$ cat src/rtl/combat_judge.sv
// Two-player combat referee: hit detection, registered hit flags,
// saturating health and the FIGHT/KO/DONE round sequencer.
module combat_judge #(
  parameter int MAX_HEALTH = 100,
  parameter int HP_W       = 7,
  parameter int DMG_BASIC  = 10,
  parameter int DMG_DIR    = 15,
  parameter int DMG_CHIP   = 2,
  parameter int KO_FRAMES  = 90
) (
  input  logic            clk,
  input  logic            rst,
  input  logic [3:0]      p1_state,
  input  logic [3:0]      p2_state,
  input  logic [39:0]     p1_basic_box,
  input  logic [39:0]     p2_basic_box,
  input  logic [39:0]     p1_dir_box,
  input  logic [39:0]     p2_dir_box,
  input  logic [39:0]     p1_hurt_box,
  input  logic [39:0]     p2_hurt_box,
  input  logic            restart,
  output logic [1:0]      p1_hitFlag,
  output logic [1:0]      p2_hitFlag,
  output logic [HP_W-1:0] p1_health,
  output logic [HP_W-1:0] p2_health,
  output logic [1:0]      round_state,
  output logic [1:0]      winner
);

  typedef enum logic [1:0] {
    FIGHT = 2'b00,
    KO    = 2'b01,
    DONE  = 2'b10
  } round_t;

  localparam int CW = (KO_FRAMES > 1) ? $clog2(KO_FRAMES) : 1;
  localparam logic [CW-1:0]   KO_LAST = CW'(KO_FRAMES - 1);
  localparam logic [HP_W-1:0] HP_MAX  = HP_W'(MAX_HEALTH);
  localparam logic [HP_W-1:0] D_BASIC = HP_W'(DMG_BASIC);
  localparam logic [HP_W-1:0] D_DIR   = HP_W'(DMG_DIR);
  localparam logic [HP_W-1:0] D_CHIP  = HP_W'(DMG_CHIP);

  localparam logic [3:0] ST_BACK  = 4'd2;
  localparam logic [3:0] ST_B_ACT = 4'd4;
  localparam logic [3:0] ST_D_ACT = 4'd7;
  localparam logic [3:0] ST_HSTUN = 4'd9;
  localparam logic [3:0] ST_BSTUN = 4'd10;

  round_t          state_q, state_d;
  logic [CW-1:0]   cnt_q, cnt_d;
  logic [1:0]      p1_flag_q, p1_flag_d;
  logic [1:0]      p2_flag_q, p2_flag_d;
  logic [HP_W-1:0] p1_hp_q, p1_hp_d;
  logic [HP_W-1:0] p2_hp_q, p2_hp_d;
  logic            p1_conn_q, p1_conn_d;
  logic            p2_conn_q, p2_conn_d;
  logic [1:0]      win_q, win_d;

  logic            p1_act, p2_act;
  logic            p1_vuln, p2_vuln;
  logic            hit_en;
  logic            att_p1, att_p2;
  logic [HP_W-1:0] dmg_p1, dmg_p2;

  // {x1,x2,y1,y2}, inclusive on every edge
  function automatic logic overlap(
    input logic [39:0] a,
    input logic [39:0] b
  );
    return (a[39:30] <= b[29:20]) &&
           (b[39:30] <= a[29:20]) &&
           (a[19:10] <= b[9:0])   &&
           (b[19:10] <= a[9:0]);
  endfunction

  function automatic logic [HP_W-1:0] sat_sub(
    input logic [HP_W-1:0] h,
    input logic [HP_W-1:0] d
  );
    return (h > d) ? (h - d) : '0;
  endfunction

  always_comb begin
    p1_act = ((p1_state == ST_B_ACT) &&
              overlap(p1_basic_box, p2_hurt_box)) ||
             ((p1_state == ST_D_ACT) &&
              overlap(p1_dir_box, p2_hurt_box));
    p2_act = ((p2_state == ST_B_ACT) &&
              overlap(p2_basic_box, p1_hurt_box)) ||
             ((p2_state == ST_D_ACT) &&
              overlap(p2_dir_box, p1_hurt_box));
    p1_vuln = (p1_state != ST_HSTUN) &&
              (p1_state != ST_BSTUN);
    p2_vuln = (p2_state != ST_HSTUN) &&
              (p2_state != ST_BSTUN);
  end

  always_comb begin
    state_d = state_q;
    cnt_d   = cnt_q;
    win_d   = win_q;
    unique case (state_q)
      FIGHT: begin
        if ((p1_hp_q == '0) || (p2_hp_q == '0)) begin
          state_d = KO;
          cnt_d   = '0;
          win_d   = {p1_hp_q == '0, p2_hp_q == '0};
        end
      end
      KO: begin
        if (cnt_q == KO_LAST) begin
          state_d = DONE;
        end else begin
          cnt_d = cnt_q + 1'b1;
        end
      end
      DONE: begin
        if (restart) begin
          state_d = FIGHT;
          cnt_d   = '0;
          win_d   = 2'b00;
        end
      end
      default: state_d = FIGHT;
    endcase
  end

  // A hit seen in the last FIGHT cycle would surface during KO
  assign hit_en = (state_q == FIGHT) && (state_d == FIGHT);

  always_comb begin
    att_p2 = hit_en && p1_act && !p1_conn_q && p2_vuln;
    att_p1 = hit_en && p2_act && !p2_conn_q && p1_vuln;

    dmg_p2 = (p2_state == ST_BACK) ? D_CHIP :
             (p1_state == ST_D_ACT) ? D_DIR : D_BASIC;
    dmg_p1 = (p1_state == ST_BACK) ? D_CHIP :
             (p2_state == ST_D_ACT) ? D_DIR : D_BASIC;

    p2_flag_d = 2'b00;
    p1_flag_d = 2'b00;
    p2_hp_d   = p2_hp_q;
    p1_hp_d   = p1_hp_q;
    p1_conn_d = p1_conn_q;
    p2_conn_d = p2_conn_q;

    if (att_p2) begin
      p2_flag_d = (p1_state == ST_D_ACT) ? 2'b10 : 2'b01;
      p2_hp_d   = sat_sub(p2_hp_q, dmg_p2);
      p1_conn_d = 1'b1;
    end else if ((p1_state != ST_B_ACT) &&
                 (p1_state != ST_D_ACT)) begin
      p1_conn_d = 1'b0;
    end

    if (att_p1) begin
      p1_flag_d = (p2_state == ST_D_ACT) ? 2'b10 : 2'b01;
      p1_hp_d   = sat_sub(p1_hp_q, dmg_p1);
      p2_conn_d = 1'b1;
    end else if ((p2_state != ST_B_ACT) &&
                 (p2_state != ST_D_ACT)) begin
      p2_conn_d = 1'b0;
    end

    if ((state_q == DONE) && restart) begin
      p1_hp_d   = HP_MAX;
      p2_hp_d   = HP_MAX;
      p1_conn_d = 1'b0;
      p2_conn_d = 1'b0;
    end
  end

  always_ff @(posedge clk or posedge rst) begin
    if (rst) begin
      state_q   <= FIGHT;
      cnt_q     <= '0;
      win_q     <= 2'b00;
      p1_flag_q <= 2'b00;
      p2_flag_q <= 2'b00;
      p1_hp_q   <= HP_MAX;
      p2_hp_q   <= HP_MAX;
      p1_conn_q <= 1'b0;
      p2_conn_q <= 1'b0;
    end else begin
      state_q   <= state_d;
      cnt_q     <= cnt_d;
      win_q     <= win_d;
      p1_flag_q <= p1_flag_d;
      p2_flag_q <= p2_flag_d;
      p1_hp_q   <= p1_hp_d;
      p2_hp_q   <= p2_hp_d;
      p1_conn_q <= p1_conn_d;
      p2_conn_q <= p2_conn_d;
    end
  end

  assign p1_hitFlag  = p1_flag_q;
  assign p2_hitFlag  = p2_flag_q;
  assign p1_health   = p1_hp_q;
  assign p2_health   = p2_hp_q;
  assign round_state = state_q;
  assign winner      = win_q;

endmodule

$ cat config.mk
export PLATFORM = ihp-sg13g2
export DESIGN_NAME = combat_judge
export DESIGN_NICKNAME = d
export VERILOG_FILES = /design/src/rtl/combat_judge.sv
export SDC_FILE = /design/constraint.sdc
export NUM_CORES = 1
export LEC_CHECK = 0
export BUFFER_PORTS_ARGS = -buffer_cell sg13g2_buf_2
export CAP_MARGIN = 20
export CORE_MARGIN = 20
export CORE_UTILIZATION = 52
export DETAILED_ROUTE_END_ITERATION = 10
export GPL_ROUTABILITY_DRIVEN = 0
export PLACE_DENSITY = 0.84
export SYNTH_ARGS = -nofsm -noshare
export SYNTH_HDL_FRONTEND = slang
export SYNTH_SLANG_ARGS = --single-unit
$ cat constraint.sdc
create_clock -name clk -period 1.8 [get_ports clk]
set_clock_uncertainty 0.1 [all_clocks]
set_input_delay 0.18 -clock clk [delete_from_list [all_inputs] [get_ports clk]]
set_output_delay 0.18 -clock clk [all_outputs]
set_load 0.005 [all_outputs]
==> results.cfg, run 1 <==
[worst_setup_path]
critPathKind = register to register
cp.buffers_inverters = 3
crit_path_end_kind = register
cp_slowest_stage_delay_ns = 0.20
worst_path_max_delay_cell = dfrbpq_1
r2r-start = p1_health[5]
critical_path.cell_chain = nand3b_1 > nor4_2 > buf_1 > nor4_2 > buf_2 > o21ai_1 > nor4_1 > and3_2 > a21oi_2 > buf_1 > or4_1 > a21oi_1
required_ns = 1.80
worstSetupStartpoint = p1_health[5]
path_delay_family = simple AND/OR/NAND/NOR gates
cp.arrival_ns = 1.71
path_max_fanout = 7
critPathLaunchType = register

[cts]
cts-buffers-inserted = 9
cts_tree = done
clk_latency_ns = 0.22
cts-root-buf = buf_4
postCtsHoldBufs = 0
cts_max_path_buffers = 2
htree_levels = 3
clkTransAtPathRegs_ns = 0.04
clock-sinks = 31

[power_and_ir_drop]
p_clk_share_pct = 12.1
power_switching_w = 0.000888
combPwrFrac_pct = 44.5
peakVddDrop_uv = 4910
power_density_nw_per_um2 = 234
switching_share_pct = 31.1
seqPwrFrac_pct = 43.4
internal-power_w = 0.00196
power_leakage_nw = 414

[drt]
drcViolationCount = 0
wl_per_cell_um = 24.1
via_per_inst = 5.97
wl_um = 27900
first_pass_iters = 5
via_count = 6918
antenna_left = 0
dr_wl_metal3_um = 11600
wl_metal2_um = 14800
dr_wl_metal4_um = 1480
drtIter0Drc = 385

[sta]
slew_violations = 0
setup_slack_ns = 0.0874
holdWs_ns = 0.0771
rsz0062_at_grt = yes
slew_headroom_pct = 88.9
setup_viol = 0
drv_fanout = 0
worstMarginPinSlew_ns = 0.279
period_needed_ns = 1.71
timing.final.crit_share_pct = 95.1
max_freq_mhz = 584
finalHoldViolCount = 0

[worst_hold_path]
min_path_type = input pin to register
hp-start = restart

[die]
dieArea_um2 = 30800
pin_count = 273
start_util_pct = 53.3
taps = 0
die_y_um = 176
die_w_um = 176
core_area_um2 = 17900
rows = 35

[outcome]
status = completed

[cells_and_area]
drive_gt1_share_pct = 26.5
fin_nets = 1410
num_antenna_cells = 0
final_cell_area_um2 = 12200
area_growth_pct = 27.7
final_common_cell = buf_2
final_cell_mix = buf_2, inv_1, nand2b_1, o21ai_1, nor2b_1
utilization_pct = 68.1

[synth]
ys_types = 36
synthCells = 861
seq_area_frac_synth_pct = 15.9
synth.cell_area_um2 = 9550
synth_nets = 1112
ys_warn_count = 1
synth-main-ff-cell = dfrbpq_1
synth_seq_cells = 31
avgSynthCellArea_um2 = 11.1

[global_route]
grt_pass1_wl_um = 41900
grt_pass1_vias = 6735
overflow = 0
antenna_found_initial = 0
track_usage_pct = 11.6
grt_max_degree = 9

[placement]
dp_hpwl_um = 24600
dpl-instance-area_um2 = 12000
pre_cts_ws_ns = -0.0760
portBuffers = 272

[flow_run]
drv_cap = 0
==> flip-flops by register name, summed over array words and instances, names as in the netlist <==
register     count
p1_health        7
p2_hitFlag       2
p2_health        7
p1_conn_q        1
p1_hitFlag       2
winner           2
cnt_q            7
round_state      2
p2_conn_q        1
==> worst reg2reg max path, stage delays in order, from the launching register on <==
cell      delay (ns)
dfrbpq_1        0.20
nand3b_1        0.08
nor4_2          0.07
buf_1           0.08
nor4_2          0.12
buf_2           0.12
o21ai_1         0.06
nor4_1          0.16
and3_2          0.19
a21oi_2         0.07
buf_1           0.10
or4_1           0.19
a21oi_1         0.07
==> synthesized netlist by cell type, drive strengths merged, types with 16 or more instances <==
| cell | number | area, µm² |
|---|---|---|
| a21oi | 52 | 477 |
| xor2 | 40 | 581 |
| a22oi | 22 | 239 |
| o21ai | 81 | 735 |
| and2 | 16 | 145 |
| buf | 22 | 276 |
| nand4 | 33 | 359 |
| nand2b | 85 | 771 |
| nor2 | 50 | 370 |
| nor2b | 70 | 639 |
| nand3 | 19 | 172 |
| nor4 | 23 | 316 |
| xnor2 | 28 | 406 |
| inv | 108 | 588 |
| nor3 | 26 | 243 |
| dfrbpq | 31 | 1520 |
| a221oi | 38 | 552 |
| nand2 | 58 | 421 |
==> worst paths after layout <==
| kind | slack, ns | endpoint | cells past startpoint |
|---|---|---|---|
| max | 0.09 | p2_health[1] | 12 |
| min | 0.08 | round_state[1] | 3 |
| max reg2reg | 0.09 | p2_health[1] | 12 |
| min reg2reg | 0.21 | p1_health[6] | 2 |
| max in group asynchronous | 0.93 | p2_hitFlag[0] | 4 |
| min in group asynchronous | 0.19 | winner[1] | 2 |
==> power by group through the flow <==
| stage | clock network (W) | registers, W | logic [W] |
|---|---|---|---|
| after floorplan | 0 | 0.00125 | 0.000762 |
| after global placement | 0 | 0.00124 | 0.00121 |
| after detailed placement | 0 | 0.00125 | 0.00123 |
| after CTS | 0.000351 | 0.00124 | 0.00124 |
| after global routing | 0.000379 | 0.00125 | 0.00141 |
| final | 0.000345 | 0.00124 | 0.00127 |
==> cells by family (layout without fill, tap and decap cells) <==
logic type	count (synthesis)	in the layout	synth area share (%)
flops	31	31	15.9
buf+inv	130	427	9.04
compound gates	207	207	22.8
simple gates	425	425	41.9
xor+xnor	68	68	10.3
==> metrics by stage <==
| stage | std cells | setup TNS (ns) | total power, W |
|---|---|---|---|
| 2_1_floorplan | 861 | 0 | 0.00201 |
| 3_3_place_gp | 1141 | -0.0655 | 0.00245 |
| 3_5_place_dp | 1141 | -0.284 | 0.00248 |
| 4_1_cts | 1151 | 0 | 0.00283 |
| 5_1_grt | 1158 | -0.432 | 0.00304 |
| 6_report | 1158 | 0 | 0.00285 |
==> what timing repair did <==
item,CTS,global route
resized for setup,0,10
setup buffers,0,7
setup endpoints to repair,0,14
==> routing by layer <==
layer,GRT usage (%),share of wire (%)
Metal2,29.8,53
Metal3,17.9,42
Metal4,0.294,5.3
Metal5,0,0.0072
==> final cells by class <==
type	count	area [µm²]
inverter	108	588
timing repair buffer	309	2740
multi-input combinational	700	7210
clock inverter	1	5.44
fill	1025	5720
clock buffer	9	131
sequential	31	1520
No activity file was read; power rests on OpenSTA's default activity.
==> run 2, diff against run 1 <==
--- a/config.mk
+++ b/config.mk
@@ -12,6 +12,7 @@
 export DETAILED_ROUTE_END_ITERATION = 10
 export GPL_ROUTABILITY_DRIVEN = 0
 export PLACE_DENSITY = 0.84
+export RECOVER_POWER = 50
 export SYNTH_ARGS = -nofsm -noshare
 export SYNTH_HDL_FRONTEND = slang
 export SYNTH_SLANG_ARGS = --single-unit
==> results.cfg, run 2 (same netlist as run 1, synthesis figures left out) <==
[drt]
via_per_inst = 5.97
drcViolationCount = 0
wl_per_cell_um = 24.0
first_pass_iters = 5
via_count = 6915
drtIter0Drc = 370
wl_um = 27800
antenna_left = 0

[cells_and_area]
drive_gt1_share_pct = 25.6
area_growth_pct = 27.5
final_cell_area_um2 = 12200
utilization_pct = 68.0
final_cell_mix = buf_2, inv_1, nand2b_1, o21ai_1, nor2b_1
fin_nets = 1410
num_antenna_cells = 0
final_common_cell = buf_2

[die]
die_y_um = 176
core_area_um2 = 17900
taps = 0
rows = 35
dieArea_um2 = 30800
die_w_um = 176
start_util_pct = 53.3
pin_count = 273

[sta]
max_freq_mhz = 583
rsz0062_at_grt = yes
slew_violations = 0
finalHoldViolCount = 0
timing.final.crit_share_pct = 95.3
tns_ns = 0
drv_fanout = 0
setup_slack_ns = 0.0852
setup_viol = 0
period_needed_ns = 1.71
worstMarginPinSlew_ns = 0.273
slew_headroom_pct = 89.1

[power_and_ir_drop]
switching_share_pct = 31.2
power_leakage_nw = 414
seqPwrFrac_pct = 43.5
peakVddDrop_uv = 4950
power_switching_w = 0.000886
p_clk_share_pct = 12.2
power.total_w = 0.00284
internal-power_w = 0.00196
power_density_nw_per_um2 = 234
combPwrFrac_pct = 44.4

[worst_setup_path]
required_ns = 1.78
critical_path.cell_chain = nand3b_1 > nor4_2 > buf_1 > nor4_2 > buf_2 > o21ai_1 > nor4_1 > and3_2 > a21oi_2 > buf_1 > nor2_2 > a221oi_1
cp_slowest_stage_delay_ns = 0.21
worst_path_max_delay_cell = dfrbpq_1
path_max_fanout = 7
critPathKind = register to register
cp.buffers_inverters = 3
path_delay_family = simple AND/OR/NAND/NOR gates
crit_path_end_kind = register
critPathLaunchType = register
cp.arrival_ns = 1.70

[placement]
dpl-instance-area_um2 = 12000
dp_hpwl_um = 24600
portBuffers = 272
pre_cts_ws_ns = -0.0760

[global_route]
track_usage_pct = 11.6
grt_pass1_vias = 6735
grt_pass1_wl_um = 41900
overflow = 0
grt_max_degree = 9
antenna_found_initial = 0

[cts]
cts-buffers-inserted = 9
cts-root-buf = buf_4
cts_tree = done
htree_levels = 3
cts_max_path_buffers = 2
clkTransAtPathRegs_ns = 0.04
clk_latency_ns = 0.22
clock-sinks = 31

[outcome]
status = completed

[worst_hold_path]
min_path_type = input pin to register

[flow_run]
drv_cap = 0
run 2: power groups by stage:
stage | clock [W] | sequential (W) | combinational (W)
6_report | 0.000346 | 0.00124 | 0.00126
5_1_grt | 0.000379 | 0.00125 | 0.00140
4_1_cts | 0.000351 | 0.00124 | 0.00124
3_5_place_dp | 0 | 0.00125 | 0.00123
3_3_place_gp | 0 | 0.00124 | 0.00121
2_1_floorplan | 0 | 0.00125 | 0.000762
run 2: repair_timing:
item,in CTS,in global routing
setup buffers,0,7
gates resized for setup,0,10
hold buffers,0,0
setup endpoints to repair,0,14
run 2: final timing paths:
kind,from,endpoint,slack [ns],cells after the start
setup / recovery,p1_health[5],p2_health[2],0.09,12
hold / removal,restart,round_state[1],0.08,3
setup reg to reg,p1_health[5],p2_health[2],0.09,12
hold reg to reg,p1_health[6],p1_health[6],0.21,2
max in group asynchronous,rst,p2_hitFlag[0],0.93,4
min in group asynchronous,rst,winner[1],0.20,2
run 2: routing by layer:
layer   wire, µm  GRT usage [%]  share of wire [%]  vias up
Metal4      1450          0.294                5.2        7
Metal2     14800           29.8                 53     3069
Metal3     11500           17.9                 41      239
Metal5        35              0               0.13        -
Metal1         -              -                  -     3600
run 2: cell type report:
| type | count | area (µm²) |
|---|---|---|
| inverters | 108 | 588 |
| flip-flops and latches | 31 | 1520 |
| repair buffers | 309 | 2730 |
| multi-input cells | 700 | 7210 |
| clock buffers | 9 | 131 |
| clock inverters | 1 | 5.44 |
| fillers | 1031 | 5730 |
run 2: worst min-delay path: cells and delay by family:
kind	cells	cell delay [ns]
simple gates	1	0.07
buf+inv	1	0.07
compound gates	1	0.04
run 2: through the flow:
stage,hold WS (ns),instances
6_report,0.0799,1158
5_1_grt,0.0722,1158
4_1_cts,0.0637,1151
3_5_place_dp,0.199,1141
3_3_place_gp,0.187,1141
2_1_floorplan,0.172,861
==> run 3, diff against run 2 <==
--- a/config.mk
+++ b/config.mk
@@ -5,7 +5,7 @@
 export SDC_FILE = /design/constraint.sdc
 export NUM_CORES = 1
 export LEC_CHECK = 0
-export BUFFER_PORTS_ARGS = -buffer_cell sg13g2_buf_2
+export BUFFER_PORTS_ARGS = -buffer_cell sg13g2_buf_4
 export CAP_MARGIN = 20
 export CORE_MARGIN = 20
 export CORE_UTILIZATION = 52
@@ -13,6 +13,7 @@
 export GPL_ROUTABILITY_DRIVEN = 0
 export PLACE_DENSITY = 0.84
 export RECOVER_POWER = 50
+export REMOVE_ABC_BUFFERS = 1
 export SYNTH_ARGS = -nofsm -noshare
 export SYNTH_HDL_FRONTEND = slang
 export SYNTH_SLANG_ARGS = --single-unit
==> results.cfg, run 3 (same netlist as run 1, synthesis figures left out) <==
[cells_and_area]
num_antenna_cells = 0
final_cell_area_um2 = 13700
final_cell_mix = buf_4, inv_1, nand2b_1, o21ai_1, nor2b_1
drive_gt1_share_pct = 25.2
n_fill_cell = 867
final_common_cell = buf_4
layoutNonFillerInstCount = 1165
fin_nets = 1417
area_growth_pct = 43.6

[cts]
cts_tree = done
cts_max_path_buffers = 2
clk_latency_ns = 0.21
clkTransAtPathRegs_ns = 0.04
clock-sinks = 31
htree_levels = 3
cts-buffers-inserted = 9
postCtsHoldBufs = 0
cts-root-buf = buf_4

[worst_setup_path]
crit_path_end_kind = register
required_ns = 1.77
path_max_fanout = 7
rr_worst_depth = 11
cp.arrival_ns = 1.73
critPathLaunchType = register
critPathKind = register to register

[drt]
drcViolationCount = 0
via_per_inst = 5.90
via_count = 6878
antenna_left = 0
drtIter0Drc = 257
first_pass_iters = 5
wl_um = 29100
wl_per_cell_um = 25.0

[power_and_ir_drop]
power_density_nw_per_um2 = 220
combPwrFrac_pct = 47.6
power_switching_w = 0.000906
p_clk_share_pct = 11.4
internal-power_w = 0.00211
seqPwrFrac_pct = 41.0
switching_share_pct = 30.0
power_leakage_nw = 364
peakVddDrop_uv = 3200

[die]
pin_count = 273
start_util_pct = 53.3
dieArea_um2 = 30800
core_area_um2 = 17900
die_y_um = 176
rows = 35
die_w_um = 176
taps = 0

[global_route]
track_usage_pct = 12.5
grt_max_degree = 9
antenna_found_initial = 0
overflow = 0
grt_pass1_wl_um = 44500
grt_pass1_vias = 6930

[sta]
drv_fanout = 0
period_needed_ns = 1.76
setup_viol = 0
finalHoldViolCount = 0
max_freq_mhz = 568
worstMarginPinSlew_ns = 0.292
slew_violations = 0
setup_slack_ns = 0.0397
slew_headroom_pct = 88.4
timing.final.crit_share_pct = 97.8

[placement]
place_inst = 1148
dp_hpwl_um = 26000
dpl-instance-area_um2 = 13500
pre_cts_ws_ns = -0.112
portBuffers = 272

[outcome]
status = completed

[worst_hold_path]
min_path_type = input pin to register
hold_depth = 3

[flow_run]
drv_cap = 0
## run 3: area by class of cell
| class | instances | area [µm²] | share of cell area, % |
|---|---|---|---|
| sequential | 31 | 1520 | 11.1 |
| clock inverter | 1 | 5.44 | 0.0397 |
| clock buffer | 9 | 131 | 0.952 |
| timing repair buffer | 316 | 4270 | 31.2 |
| inverter | 108 | 588 | 4.29 |
| multi-input combinational | 700 | 7200 | 52.5 |
## run 3: per-layer routing
layer,track usage [%],vias to the layer above,wire [µm]
Metal3,20.3,181,12900
Metal5,0,-,60
Metal4,0,5,1080
Metal1,-,3636,-
Metal2,30.7,3056,15100
## run 3: path summary, 6_finish.rpt
path	from	to	slack (ns)
min reg2reg	winner[0]	winner[0]	0.20
max	p2_health[4]	p2_health[2]	0.04
min	restart	round_state[1]	0.07
max in group asynchronous	rst	cnt_q[4]	0.98
min in group asynchronous	rst	round_state[1]	0.32
max reg2reg	p2_health[4]	p2_health[2]	0.04
## run 3: power groups by stage
stage / clock, W / sequential [W] / combinational [W]
2_1_floorplan: 0 / 0.00126 / 0.000687
3_3_place_gp: 0 / 0.00124 / 0.00138
3_5_place_dp: 0 / 0.00125 / 0.00141
4_1_cts: 0.000352 / 0.00124 / 0.00143
5_1_grt: 0.000377 / 0.00125 / 0.00158
6_report: 0.000344 / 0.00124 / 0.00144
## run 3: worst max-delay path, stage by stage, from the launching register on
cell and delay [ns]:
dfrbpq_1 0.17, nand3b_1 0.20, nor4_2 0.23, buf_2 0.14, nor4_2 0.05, o21ai_1 0.09
nor4_2 0.08, and3_2 0.11, a21oi_2 0.16, buf_1 0.12, nor2_2 0.04, a221oi_1 0.13
## run 3: metrics by stage
stage	hold WS (ns)	util, %	setup TNS [ns]	power [W]
4_1_cts	0.0627	76.3	0	0.00302
2_1_floorplan	0.172	-	0	0.00195
6_report	0.0745	76.6	0	0.00302
5_1_grt	0.0624	76.6	-0.0584	0.00321
3_3_place_gp	0.194	75.4	-0.179	0.00263
3_5_place_dp	0.195	75.4	-0.626	0.00266
## run 3: what timing repair did
item | CTS | global route
setup buffers | 0 | 7
endpoints found under the setup margin | 1 | 12
pin swaps | 0 | 7
resized for setup | 1 | 3
